$ cat src/rtl/sprite_pkg.sv
// Shared constants for the sprite blitter: screen size, transparent key, address fields, FSM states.
// Pure declarations: no latency, no backpressure.
package sprite_pkg;
    localparam int SCREEN_W = 160;
    localparam int SCREEN_H = 120;
    localparam logic [8:0] TRANSPARENT = 9'h1FF;

    localparam int FRAME_W = 4;
    localparam int ROW_W   = 6;
    localparam int COL_W   = 6;

    typedef enum logic [2:0] {
        ST_IDLE,
        ST_LOAD,
        ST_SCAN,
        ST_DRAIN,
        ST_DONE
    } state_t;
endpackage

$ cat src/rtl/sprite_scan_counter.sv
// Raster row/col counter with wrap; last is combinational on the current count.
// No backpressure: advances on every cycle that advance is high.
module sprite_scan_counter
    import sprite_pkg::*;
(
    input  logic             clk,
    input  logic             rst_n,
    input  logic             clear,
    input  logic             advance,
    input  logic [COL_W-1:0] width,
    input  logic [ROW_W-1:0] height,
    output logic [ROW_W-1:0] row,
    output logic [COL_W-1:0] col,
    output logic             last
);
    logic [COL_W-1:0] col_max;
    logic [ROW_W-1:0] row_max;
    logic             col_end;

    assign col_max = width - COL_W'(1);
    assign row_max = height - ROW_W'(1);
    assign col_end = (col == col_max);
    assign last    = col_end && (row == row_max);

    // Returning to 0,0 after the last texel leaves the counter ready for the next scan.
    always_ff @(posedge clk) begin
        if (!rst_n) begin
            row <= '0;
            col <= '0;
        end else if (clear || (advance && last)) begin
            row <= '0;
            col <= '0;
        end else if (advance) begin
            if (col_end) begin
                col <= '0;
                row <= row + ROW_W'(1);
            end else begin
                col <= col + COL_W'(1);
            end
        end
    end
endmodule

$ cat src/rtl/sprite_blitter.sv
// Scans one sprite frame from sprite memory and emits a clipped, colour-keyed pixel-plot stream.
// Latency: texel addressed in cycle c plots in cycle c+2; no backpressure, one texel per cycle.
module sprite_blitter
    import sprite_pkg::*;
(
    input  logic        Clock,
    input  logic        Resetn,
    input  logic        Start,
    input  logic [2:0]  SpriteSel,
    input  logic [3:0]  Frame,
    input  logic [7:0]  PosX,
    input  logic [6:0]  PosY,
    output logic        Busy,
    output logic        Done,
    output logic [2:0]  MemSel,
    output logic [15:0] MemAddr,
    input  logic [8:0]  MemData,
    input  logic [5:0]  SprWidth,
    input  logic [5:0]  SprHeight,
    input  logic [2:0]  SprAnimSteps,
    output logic [7:0]  VgaX,
    output logic [6:0]  VgaY,
    output logic [8:0]  VgaColour,
    output logic        VgaPlot
);
    state_t             state;
    logic [FRAME_W-1:0] frame_req;
    logic [FRAME_W-1:0] frame_q;
    logic [7:0]         pos_x;
    logic [6:0]         pos_y;
    logic [COL_W-1:0]   w_q;
    logic [ROW_W-1:0]   h_q;
    logic               drain_cnt;

    logic [ROW_W-1:0]   cnt_row;
    logic [COL_W-1:0]   cnt_col;
    logic               cnt_last;

    logic [2:0]         steps_eff;
    logic [FRAME_W-1:0] frame_eff;

    logic               s1_vld;
    logic [8:0]         s1_x;
    logic [8:0]         s1_y;
    logic               plot_ok;

    // A sprite with zero animation steps still has one frame; out-of-range frames fall back to 0.
    assign steps_eff = (SprAnimSteps == 3'd0) ? 3'd1 : SprAnimSteps;
    assign frame_eff = (frame_req < {1'b0, steps_eff}) ? frame_req : '0;

    assign MemAddr = {frame_q, cnt_row, cnt_col};

    sprite_scan_counter u_scan (
        .clk     (Clock),
        .rst_n   (Resetn),
        .clear   (state == ST_LOAD),
        .advance (state == ST_SCAN),
        .width   (w_q),
        .height  (h_q),
        .row     (cnt_row),
        .col     (cnt_col),
        .last    (cnt_last)
    );

    always_ff @(posedge Clock) begin
        if (!Resetn) begin
            state     <= ST_IDLE;
            Busy      <= 1'b0;
            Done      <= 1'b0;
            MemSel    <= '0;
            frame_req <= '0;
            frame_q   <= '0;
            pos_x     <= '0;
            pos_y     <= '0;
            w_q       <= '0;
            h_q       <= '0;
            drain_cnt <= 1'b0;
        end else begin
            Done <= 1'b0;
            case (state)
                ST_IDLE: begin
                    if (Start) begin
                        MemSel    <= SpriteSel;
                        frame_req <= Frame;
                        pos_x     <= PosX;
                        pos_y     <= PosY;
                        Busy      <= 1'b1;
                        state     <= ST_LOAD;
                    end
                end
                ST_LOAD: begin
                    w_q     <= SprWidth;
                    h_q     <= SprHeight;
                    frame_q <= frame_eff;
                    if (SprWidth == '0 || SprHeight == '0) begin
                        Done  <= 1'b1;
                        state <= ST_DONE;
                    end else begin
                        state <= ST_SCAN;
                    end
                end
                ST_SCAN: begin
                    if (cnt_last) begin
                        drain_cnt <= 1'b0;
                        state     <= ST_DRAIN;
                    end
                end
                ST_DRAIN: begin
                    if (drain_cnt) begin
                        Done  <= 1'b1;
                        state <= ST_DONE;
                    end else begin
                        drain_cnt <= 1'b1;
                    end
                end
                ST_DONE: begin
                    Busy  <= 1'b0;
                    state <= ST_IDLE;
                end
                default: begin
                    Busy  <= 1'b0;
                    state <= ST_IDLE;
                end
            endcase
        end
    end

    // Sums are 9 bits so a sprite hanging off the right/bottom edge clips instead of wrapping.
    assign plot_ok = s1_vld
                  && (s1_x < 9'(SCREEN_W))
                  && (s1_y < 9'(SCREEN_H))
                  && (MemData != TRANSPARENT);

    always_ff @(posedge Clock) begin
        if (!Resetn) begin
            s1_vld    <= 1'b0;
            s1_x      <= '0;
            s1_y      <= '0;
            VgaPlot   <= 1'b0;
            VgaX      <= '0;
            VgaY      <= '0;
            VgaColour <= '0;
        end else begin
            s1_vld  <= (state == ST_SCAN);
            s1_x    <= {1'b0, pos_x} + {3'b000, cnt_col};
            s1_y    <= {2'b00, pos_y} + {3'b000, cnt_row};
            VgaPlot <= plot_ok;
            if (plot_ok) begin
                VgaX      <= s1_x[7:0];
                VgaY      <= s1_y[6:0];
                VgaColour <= MemData;
            end
        end
    end
endmodule

$ cat config.mk
export PLATFORM = asap7
export DESIGN_NAME = sprite_blitter
export DESIGN_NICKNAME = d
export VERILOG_FILES = /design/src/rtl/sprite_pkg.sv /design/src/rtl/sprite_scan_counter.sv /design/src/rtl/sprite_blitter.sv
export SDC_FILE = /design/constraint.sdc
export NUM_CORES = 1
export LEC_CHECK = 0
export BUFFER_PORTS_ARGS = -buffer_cell BUFx2_ASAP7_75t_R
export CAP_MARGIN = 20
export CORE_AREA = 1 1 13.4 13.6
export CORNER = TC
export DETAILED_ROUTE_END_ITERATION = 16
export DIE_AREA = 0 0 14.4 14.6
export HOLD_SLACK_MARGIN = 2.0
export MAX_ROUTING_LAYER = M5
export PLACE_DENSITY = 0.73
export SYNTH_ARGS = -nofsm -noshare
export SYNTH_HDL_FRONTEND = slang
export SYNTH_SLANG_ARGS = --single-unit
export TNS_END_PERCENT = 5
$ cat constraint.sdc
# times in ps, capacitances in fF
create_clock -name Clock -period 395 [get_ports Clock]
set_clock_uncertainty 15 [all_clocks]
set_input_delay 59.25 -clock Clock [delete_from_list [all_inputs] [get_ports Clock]]
set_output_delay 59.25 -clock Clock [all_outputs]
set_load 1 [all_outputs]
$ cat asap7_excerpts/config.mk
# Some lines of asap7/config.mk
# The design's config.mk overrides what is set with ?=.
export DONT_USE_CELLS          = *x1p*_ASAP7* *xp*_ASAP7*
export DONT_USE_CELLS          += SDF* ICG*
export IO_PLACER_H             ?= M4
export IO_PLACER_V             ?= M5
export PLACE_DENSITY ?= 0.60
export MIN_ROUTING_LAYER       ?= M2
export MIN_CLK_ROUTING_LAYER   ?= M4
export MAX_ROUTING_LAYER       ?= M7
$ cat asap7_excerpts/tech.lef
# Some lines of asap7/lef/asap7_tech_1x_201209.lef
LAYER M1
  TYPE ROUTING ;
  DIRECTION VERTICAL ;
  PITCH 0.036 ;
  WIDTH 0.018 ;
END M1
LAYER M2
  TYPE ROUTING ;
  DIRECTION HORIZONTAL ;
  WIDTH 0.018 ;
  PITCH 0.045 0.036 ;
END M2
LAYER M3
  TYPE ROUTING ;
  DIRECTION VERTICAL ;
  PITCH 0.036 ;
  WIDTH 0.018 ;
END M3
LAYER M4
  TYPE ROUTING ;
  DIRECTION HORIZONTAL ;
  PITCH 0.048 ;
  WIDTH 0.024 ;
END M4
LAYER M5
  TYPE ROUTING ;
  DIRECTION VERTICAL ;
  PITCH 0.048 ;
  WIDTH 0.024 ;
END M5
LAYER M6
  TYPE ROUTING ;
  DIRECTION HORIZONTAL ;
  PITCH 0.064 ;
  WIDTH 0.032 ;
END M6
LAYER M7
  TYPE ROUTING ;
  DIRECTION VERTICAL ;
  PITCH 0.064 ;
  WIDTH 0.032 ;
  TYPE ROUTING ;
  DIRECTION VERTICAL ;
END M7
# Some lines of asap7/lef/asap7sc7p5t_28_R_1x_220121a.lef
SITE asap7sc7p5t
  CLASS CORE ;
  SIZE 0.054 BY 0.270 ;
END asap7sc7p5t
$ cat asap7_excerpts/setRC.tcl
# Some lines of asap7/setRC.tcl
# Resistance in kohm and capacitance in fF, per um of wire. Final timing uses extracted values instead.
set_layer_rc -layer M2 -resistance 4.62311E-02 -capacitance 1.84542E-01
set_layer_rc -layer M3 -resistance 3.63251E-02 -capacitance 1.53955E-01
set_layer_rc -layer M4 -resistance 2.03083E-02 -capacitance 1.89434E-01
set_layer_rc -layer M5 -resistance 1.93005E-02 -capacitance 1.71593E-01
set_layer_rc -layer M6 -resistance 1.18619E-02 -capacitance 1.76146E-01
set_layer_rc -layer M7 -resistance 1.25311E-02 -capacitance 1.47030E-01
set_wire_rc -signal -resistance 3.23151E-02 -capacitance 1.73323E-01
set_wire_rc -clock -resistance 5.13971E-02 -capacitance 1.44549E-01
$ cat asap7_excerpts/cells.lib
/* Parts of the Liberty data used for synthesis and timing (excerpt, values as in the source). It
   holds, for a selection of cell families, the type with the most instances after synthesis. Some
   cells of the worst setup path after layout are included. Some of that path's arcs have their
   delay table, with only the index points near the path's slews and loads. Of an arc's conditions,
   only those that set its delay on the path are kept. Further tables are examples, with their first
   few index points only. All files have the units and conditions of the first. Other cells,
   attributes and tables are omitted. */
/* asap7/lib/NLDM/asap7sc7p5t_INVBUF_RVT_TT_nldm_220122.lib.gz */
library (asap7sc7p5t_INVBUF_RVT_TT_nldm_211120) {
  delay_model : table_lookup;
  capacitive_load_unit (1,ff);
  leakage_power_unit : "1pW";
  time_unit : "1ps";
  voltage_unit : "1V";
  nom_temperature : 25;
  nom_voltage : 0.7;
  operating_conditions (PVT_0P7V_25C) {
    process : 1;
    temperature : 25;
    voltage : 0.7;
  }
  lu_table_template (delay_template_7x7_x1) {
    variable_1 : input_net_transition;
    variable_2 : total_output_net_capacitance;
  }
  cell (INVx1_ASAP7_75t_R) {
    area : 0.04374;
    leakage_power () {
      value : 51.1588;
    }
    pin (Y) {
      direction : output;
      function : "!A";
      timing () {
        related_pin : "A";
        timing_sense : negative_unate;
        timing_type : combinational;
        cell_rise (delay_template_7x7_x1) {
          index_1 ("5, 10, 20");
          index_2 ("1.44, 2.88");
          values ( \
            "9.84125, 15.5755", \
            "11.6159, 17.3129", \
            "15.2686, 21.1646" \
          );
        }
      }
    }
    pin (A) {
      direction : input;
      capacitance : 0.619928;
    }
  }
}
/* asap7/lib/NLDM/asap7sc7p5t_OA_RVT_TT_nldm_211120.lib.gz */
library (asap7sc7p5t_OA_RVT_TT_nldm_211120) {
  cell (OA211x2_ASAP7_75t_R) {
    area : 0.11664;
    leakage_power () {
      value : 158.446;
    }
    pin (Y) {
      direction : output;
      function : "(A1 * B * C) + (A2 * B * C)";
    }
    pin (A1) {
      direction : input;
      capacitance : 0.488092;
    }
    pin (A2) {
      direction : input;
      capacitance : 0.516908;
    }
    pin (B) {
      direction : input;
      capacitance : 0.393812;
    }
    pin (C) {
      direction : input;
      capacitance : 0.404454;
    }
  }
}
/* asap7/lib/NLDM/asap7sc7p5t_SEQ_RVT_TT_nldm_220123.lib */
library (asap7sc7p5t_SEQ_RVT_TT_nldm_220123) {
  lu_table_template (delay_template_7x7) {
    variable_1 : input_net_transition;
    variable_2 : total_output_net_capacitance;
  }
  power_lut_template (passive_power_template_7x1) {
    variable_1 : input_transition_time;
  }
  cell (DFFHQNx1_ASAP7_75t_R) {
    area : 0.2916;
    leakage_power () {
      value : 229.737;
    }
    pin (QN) {
      direction : output;
      function : "IQN";
      timing () {
        related_pin : "CLK";
        timing_sense : non_unate;
        timing_type : rising_edge;
        cell_fall (delay_template_7x7) {
          index_1 ("10, 20, 40");
          index_2 ("2.88, 5.76, 11.52");
          values ( \
            "60.6831, 73.1098, 93.7363", \
            "63.9543, 76.3841, 97.0178", \
            "69.5821, 82.014, 102.663" \
          );
        }
      }
    }
    pin (CLK) {
      direction : input;
      capacitance : 0.474736;
      internal_power () {
        when : "(!D * !QN)";
        fall_power (passive_power_template_7x1) {
          index_1 ("5, 10");
          values ( \
            "0.573837, 0.570405" \
          );
        }
      }
    }
    pin (D) {
      direction : input;
      capacitance : 0.558822;
    }
    ff (IQN,IQNN) {
      clocked_on : "CLK";
      next_state : "!D";
    }
  }
}
/* asap7/lib/NLDM/asap7sc7p5t_SIMPLE_RVT_TT_nldm_211120.lib.gz */
library (asap7sc7p5t_SIMPLE_RVT_TT_nldm_211120) {
  lu_table_template (delay_template_7x7_x1) {
    variable_1 : input_net_transition;
    variable_2 : total_output_net_capacitance;
  }
  cell (AND2x2_ASAP7_75t_R) {
    area : 0.08748;
    pin (Y) {
      direction : output;
      function : "(A * B)";
      timing () {
        related_pin : "B";
        timing_sense : positive_unate;
        timing_type : combinational;
        cell_rise (delay_template_7x7_x1) {
          index_1 ("5, 10");
          index_2 ("1.44, 2.88, 5.76");
          values ( \
            "19.3874, 22.9997, 29.2926", \
            "21.042, 24.6474, 30.9179" \
          );
        }
      }
    }
    pin (A) {
      direction : input;
      capacitance : 0.483326;
    }
    pin (B) {
      direction : input;
      capacitance : 0.526322;
    }
  }
  cell (MAJx2_ASAP7_75t_R) {
    area : 0.13122;
    pin (Y) {
      direction : output;
      function : "(A * B) + (A * C) + (B * C)";
      timing () {
        related_pin : "C";
        timing_sense : positive_unate;
        timing_type : combinational;
        when : "(!A * B)";
        cell_fall (delay_template_7x7_x1) {
          index_1 ("10, 20, 40");
          index_2 ("1.44, 2.88");
          values ( \
            "28.7274, 32.2831", \
            "31.6061, 35.1627", \
            "36.8218, 40.3671" \
          );
        }
      }
    }
    pin (A) {
      direction : input;
      capacitance : 0.597618;
    }
    pin (B) {
      direction : input;
      capacitance : 1.12771;
    }
    pin (C) {
      direction : input;
      capacitance : 0.95901;
    }
  }
  cell (OR2x2_ASAP7_75t_R) {
    area : 0.08748;
    pin (Y) {
      direction : output;
      function : "(A) + (B)";
      timing () {
        related_pin : "A";
        timing_sense : positive_unate;
        timing_type : combinational;
        cell_fall (delay_template_7x7_x1) {
          index_1 ("10, 20, 40, 80");
          index_2 ("1.44, 2.88");
          values ( \
            "24.6665, 28.09", \
            "27.2694, 30.695", \
            "31.9169, 35.3714", \
            "38.7276, 42.3863" \
          );
        }
      }
    }
    pin (A) {
      direction : input;
      capacitance : 0.506717;
    }
    pin (B) {
      direction : input;
      capacitance : 0.520764;
    }
  }
  cell (XOR2x2_ASAP7_75t_R) {
    area : 0.16038;
    pin (Y) {
      direction : output;
      function : "(A * !B) + (!A * B)";
      timing () {
        related_pin : "B";
        timing_sense : negative_unate;
        timing_type : combinational;
        when : "A";
        cell_rise (delay_template_7x7_x1) {
          index_1 ("20, 40");
          index_2 ("1.44, 2.88");
          values ( \
            "37.7394, 41.5295", \
            "43.6157, 47.4716" \
          );
        }
      }
    }
    pin (A) {
      direction : input;
      capacitance : 0.920837;
    }
    pin (B) {
      direction : input;
      capacitance : 0.972031;
    }
  }
}
Word-level counts from Yosys, hierarchy flattened:

Cells that the tools add are included.

* reductions and logical operators: 19
* mux-type cells: 15
* bitwise logic cells: 2
* $add $sub $neg: 6
* eq/ne operators: 9
* $lt $le $gt $ge: 3

Operators with widths (count)
* two-way mux 3 bit: 5
* adder 6 x 1 -> 6 bit, second input constant: 2
* == test 6 bit: 2
* zero test 6 bit: 2
* case mux 3 bit (4 select lines): 1
* subtractor 6 x 1 -> 6 bit, second input constant: 2
* adder 8 x 6 -> 9 bit: 1
* less-than comparator 9 x 7 -> 1 bit, second input constant: 1
* less-than comparator 9 x 8 -> 1 bit, second input constant: 1
* inequality test 9 bit, second input constant: 1
* adder 7 x 6 -> 8 bit: 1
* AND reduction 2 bit: 4
* == test 3 x 2 -> 1 bit, second input constant: 2
* zero test 3 bit: 2
* two-way mux 6 bit: 1
* inequality test 2 bit, second input constant: 3
* case mux 1 bit (2 select lines): 3
* logical AND 1 bit: 5
* less-than comparator 4 x 3 -> 1 bit: 1
* two-way mux 1 bit: 4
* two-way mux 4 bit: 1
* == test 3 x 1 -> 1 bit, second input constant: 1
* AND reduction 3 bit: 1
* OR reduction 3 bit: 1
* 4 further kinds: 6

* output and inout bits: 46
* bits of input ports: 49
* bits in registers: 100
* word-level logic and storage cells: 74

Longest topological paths before layout:

* depth in word-level cells: 6
* mapped depth: 10
* depth with buffers taken out: 9

Hierarchy:

From an unflattened synthesis, not the netlist that was laid out.

* cells, all modules: 559
* area, all modules: 71.063 um2

By module, submodules not included
* sprite_blitter: area each 57.416 um2, cells an instance 446, times used 1, seq. area each 25.078 um2
* sprite_scan_counter: area each 13.647 um2, cells an instance 113, times used 1, seq. area each 3.499 um2

Worst setup path after synthesis:

Ideal clock, no wire load.

* path type: register -> register
* from: register u_scan.row[0]
* to: register s1_y[6]
* buffers on the path: 1
* clock period less this slack: 361.4 ps
* stages on the path, launching flop included: 11
* data arrival time: 329.2 ps
* library setup time: 17.2 ps
* data required time: 362.8 ps
* setup slack: 33.6 ps
* path through: DFFHQNx1 > OR2x2 > BUFx2 > MAJx2 > MAJx2 > MAJx2 > MAJx2 > INVx1 > FAx1 > XOR2x2 > AND2x2

* word-level cells in the longest chain between the ends: 1

RTL lines
* from (decl): line sprite_scan_counter.sv:12 `output logic [ROW_W-1:0] row,`
* from (signal assigned): line sprite_scan_counter.sv:36 `row <= row + ROW_W'(1);`
* adder 7 x 6 -> 8 bit: line sprite_blitter.sv:146 `s1_y <= {2'b00, pos_y} + {3'b000, cnt_row};`
* to (signal assigned): line sprite_blitter.sv:146
* to (decl): line sprite_blitter.sv:44 `logic [8:0] s1_y;`

No other way between the ends.
A chain may end at the register's enable or synchronous reset.

Worst setup path after layout:

* from: register pos_y[0]
* to: register s1_y[6]

* word-level cells in the longest chain between the ends: 1

RTL lines
* from (decl): line sprite_blitter.sv:30 `logic [6:0] pos_y;`
* from (signal assigned): line sprite_blitter.sv:86 `pos_y <= PosY;`
* adder 7 x 6 -> 8 bit: line sprite_blitter.sv:146

No other way between the ends.

The excerpt's cells in the synthesized netlist:

Cells by type
* DFFHQNx1: count 98, area of all instances 28.577 um2
* INVx1: count 84, area of all instances 3.674 um2
* OA211x2: count 66, area of all instances 7.698 um2
* AND2x2: count 25, area of all instances 2.187 um2
* XOR2x2: count 10, area of all instances 1.604 um2
* MAJx2: count 7, area of all instances 0.919 um2
* OR2x2: count 7, area of all instances 0.612 um2
* other types (26): count 227, area of all instances 23.430 um2
* total: count 524, area of all instances 68.701 um2

Worst setup path after layout, arc by arc:

Extracted parasitics: loads include the wires, and delays are computed at the effective capacitance, not at the whole load.

* path type: register -> register
* launch clock arrival: 65.5 ps

Arc by arc
* DFFHQNx1: pins CLK to QN, edge in and out rise to fall, input wire delay 0.0 ps, input transition 28.8 ps, fanout 3, output load 2.92 fF, arc delay 66.5 ps, output arrival 132.0 ps
* OR2x2: pins A to Y, edge in and out fall to fall, input wire delay 0.3 ps, input transition 35.7 ps, fanout 2, output load 2.65 fF, arc delay 33.7 ps, output arrival 166.1 ps
* MAJx2: pins C to Y, edge in and out fall to fall, input wire delay 0.2 ps, input transition 15.9 ps, fanout 1, output load 1.06 fF, arc delay 29.5 ps, output arrival 195.7 ps
* MAJx2: pins C to Y, edge in and out fall to fall, input wire delay 0.1 ps, input transition 11.5 ps, fanout 2, output load 2.78 fF, arc delay 32.4 ps, output arrival 228.2 ps
* MAJx2: pins C to Y, edge in and out fall to fall, input wire delay 0.2 ps, input transition 18.1 ps, fanout 1, output load 1.12 fF, arc delay 30.2 ps, output arrival 258.6 ps
* MAJx2: pins C to Y, edge in and out fall to fall, input wire delay 0.1 ps, input transition 11.8 ps, fanout 1, output load 0.86 fF, arc delay 27.8 ps, output arrival 286.5 ps
* INVx1: pins A to Y, edge in and out fall to rise, input wire delay 0.1 ps, input transition 10.9 ps, fanout 1, output load 1.53 fF, arc delay 12.3 ps, output arrival 298.8 ps
* FAx1: pins CI to CON, edge in and out rise to fall, input wire delay 0.1 ps, input transition 16.7 ps, fanout 2, output load 1.72 fF, arc delay 23.8 ps, output arrival 322.7 ps
* XOR2x2: pins B to Y, edge in and out fall to rise, input wire delay 0.1 ps, input transition 36.5 ps, fanout 1, output load 0.63 fF, arc delay 40.4 ps, output arrival 363.2 ps
* AND2x2: pins B to Y, edge in and out rise to rise, input wire delay 0.0 ps, input transition 9.8 ps, fanout 1, output load 0.64 fF, arc delay 19.0 ps, output arrival 382.2 ps

* data arrival time: 382.3 ps
* data required time: 435.1 ps
* setup slack: 52.8 ps

==> summary.txt <==
Drt
  – Routed Antenna Nets: 0
  – Vias: about 4700
  – Avg WL per Cell: about 1.8 um
  – Final WL: around 1300 um
  – Initial DRC Count: 94
  – Initial DRT Pass Iterations: 4
  – DRC Markers: 0
  – Vias/cell: around 6.4

Timing
  – Final hold viol count: 0
  – F_max: 2920 MHz
  – Final Cycle Share: slightly below 90%
  – Tmin final: around 340 ps
  – Rel. slew slack: between 60% and 70%
  – Slew Viols, Final: 0
  – Worst-margin pin slew: around 120 ps
  – Unrepaired setup endpoints after global routing: no
  – Setup TNS: 0 ps
  – PnR worst setup slack: 52.8 ps
  – Finish-stage setup viols: 0

Yosys
  – Fraction of registers with async set/reset: 0%
  – Commonest register cell after synthesis: DFFHQNx1
  – Net Count, Synth: about 580
  – #FFs+latches synth: between 90 and 100
  – Post-Syn Instances: 524
  – Post-synth cell types: 33
  – Yosys warnings: 1
  – Synthesized area: a little under 70 sq um
  – Sequential element share of the synthesized area: approximately two fifths
  – Avg Synthesized Cell Area: approximately 0.13 sq um

Cells and area
  – Most frequent cells in the layout: BUFx2 (119), DFFHQNx1 (98), INVx1 (84)
  – Commonest non-fill, non-tap cell in the layout: BUFx2
  – Area growth, synth to finish: 18.3%
  – Layout cell share with drive strength beyond 1: between 40% and 50%
  – Nets@finish: approximately 690
  – Register area: ~29 sq um
  – Fill count: about 780
  – Multi-input gate area: 33.7 sq um
  – Ant diodes: 0

Status
  – Status: finished, final reports clean

Clocking
  – Num Clock Sinks: 98
  – Post-CTS sizing: 0
  – Worst-Skew Late Latency: approximately 67 ps
  – H-tree levels: 3
  – Post-CTS Setup Inserts: 0
  – Num CTS Buffers: 9
  – Root Driver: BUFx4
  – Maximum clock insertion buffer count: 2
  – Cts-stage hold buffer count: 2
  – CTS clk-pin slew, worst paths: approximately 29 ps
  – CTS tree: done

Power and ir drop
  – Overall power: 716 uW
  – Switching Power: 200 uW
  – Lkg Pwr: ~0.074 uW
  – Peak supply drop: between 3 and 4 mV
  – Sequential share of power: 49.0%
  – Comb pwr share: a little over a fifth
  – Switch share: between 20% and 30%
  – P per Cell Area: approximately 8800 nW/um^2
  – Clock Power Share: 29.0%
  – Internal power: roughly 520 uW

Floorplan
  – Initial core utilization: 44.7%
  – Total die area: around 210 sq um
  – Die Ht: roughly 15 um
  – # rows: 46
  – Die width: about 14 um
  – I/O pins: 95
  – Core area: 154 sq um

Worst setup path
  – Crit path max fanout: 3
  – Crit start category: flop
  – Max incr delay on CP: roughly 66 ps
  – Data required time at the worst endpoint: about 440 ps
  – CP bufs+invs: 1
  – Most used cell, CP: MAJx2
  – Slowest CP cell: DFFHQNx1
  – Cell breakdown of the critical path: OR2x2, MAJx2, MAJx2, MAJx2, MAJx2, INVx1, FAx1, XOR2x2, AND2x2
  – Kind of critical path: flop to flop
  – CP top delay family: adder cells
  – Worst EP arrival: 382 ps
  – Worst setup EP type: flop

Place
  – I/O Buffers: between 90 and 100
  – Place WS: approximately 53 ps
  – Final RePlAce weighted congestion: around 0.60
  – HPWL Detailed: 964 um

Min path
  – Worst hold path type: input pin to flop

Global routing
  – Gr usage total: around a tenth
  – First-pass GRT wire length: 2080 um
  – Vias in the first global route: ~4500
  – Largest net degree at the start of global routing: 50
  – Gr ovfl total: 0

Run
  – Maxcap violations: 0
==> final cells by class <==
cell class	count	share of cell area, %
Sequential cell	98	35.2
Inverter	85	4.59
Clock inverter	4	1.00
Tie cell	1	0.0538
Tap cell	92	3.30
Multi-Input combinational cell	306	41.5
Clock buffer	12	2.35
Timing Repair Buffer	130	12.0
==> cell usage after synthesis (3+ instances only) <==
| master | instances | area share [%] |
|---|---|---|
| AOI21x1 | 3 | 0.51 |
| AO221x1 | 5 | 1.1 |
| OAI21x1 | 4 | 0.68 |
| OA21x2 | 6 | 0.89 |
| BUFx2 | 29 | 3.1 |
| OR5x1 | 4 | 0.68 |
| OR2x2 | 7 | 0.89 |
| NAND3x1 | 3 | 0.70 |
| MAJx2 | 7 | 1.3 |
| AND3x1 | 17 | 2.2 |
| XOR2x2 | 10 | 2.3 |
| OR4x1 | 12 | 1.8 |
| FAx1 | 6 | 1.8 |
| XNOR2x2 | 20 | 4.7 |
| AO21x1 | 16 | 2.0 |
| NOR2x1 | 11 | 1.4 |
| AND2x2 | 25 | 3.2 |
| OA211x2 | 66 | 11 |
| OR3x1 | 12 | 1.5 |
| BUFx3 | 4 | 0.51 |
| AO22x1 | 5 | 0.96 |
| INVx1 | 84 | 5.3 |
| DFFHQNx1 | 98 | 42 |
| AND4x1 | 10 | 1.5 |
| NAND2x1 | 52 | 6.6 |
==> power groups by stage <==
stage | logic (uW) | registers (uW) | clock network, uW
floorplan | 128 | 360 | 0
global placement | 151 | 363 | 0
detailed placement | 153 | 364 | 0
CTS | 154 | 351 | 211
global route | 166 | 352 | 221
finish | 158 | 351 | 208
==> through the flow <==
| step | hold WS [ps] | utilization, % | cells | area (sq um) |
|---|---|---|---|---|
| floorplan | 49.9 | - | 524 | 68.7 |
| global placement | 53.0 | 49.9 | 686 | 76.6 |
| detailed placement | 52.8 | 49.9 | 686 | 76.6 |
| CTS | 2.02 | 51.8 | 704 | 79.5 |
| global route | 2.01 | 52.9 | 728 | 81.3 |
| finish | 7.07 | 52.9 | 728 | 81.3 |
==> worst reg2reg max path, stage delays in order, from the launching register on <==
cell	delay (ps)
DFFHQNx1	66
OR2x2	34
MAJx2	30
MAJx2	32
MAJx2	30
MAJx2	28
INVx1	12
FAx1	24
XOR2x2	41
AND2x2	19
==> state kept, by name, summed over array words and instances, names as in the netlist, 6 cells and up <==
register    cells
s1_x            9
VgaColour       9
pos_x           8
VgaY            7
pos_y           7
s1_y            8
u_scan.col      6
h_q             6
u_scan.row      6
w_q             6
VgaX            8
==> path summary, 6_finish.rpt <==
| kind | startpoint | end | slack, ps | depth (start not counted) |
|---|---|---|---|---|
| setup / recovery | pos_y[0] | s1_y[6] | 53 | 9 |
| hold reg to reg | pos_y[6] | s1_y[7] | 52 | 2 |
| setup reg to reg | pos_y[0] | s1_y[6] | 53 | 9 |
| hold / removal | SprHeight[0] | h_q[0] | 7 | 2 |
==> per-layer routing <==
| layer | vias to the layer above | track usage [%] | wire [um] | part of all wire [%] |
|---|---|---|---|---|
| M6 | 0 | - | 0 | 0 |
| M2 | 2455 | 16.3 | 502 | 39 |
| M7 | - | - | 0 | 0 |
| M3 | 204 | 15.0 | 631 | 49 |
| M1 | 1945 | - | - | - |
| M4 | 65 | 2.22 | 85 | 6.6 |
| M5 | 0 | 3.56 | 70 | 5.4 |
==> logic make-up after synthesis <==
family                     synth area share, %
other                                   0.0637
buffers and inverters                     9.23
xor gates and xnor gates                  7.26
DFF                                       41.6
AOI/OAI and AO/OA                         17.9
and+or+nand+nor                           20.8
adders and majority gates                 3.12
(Power assumes the default switching activity.)
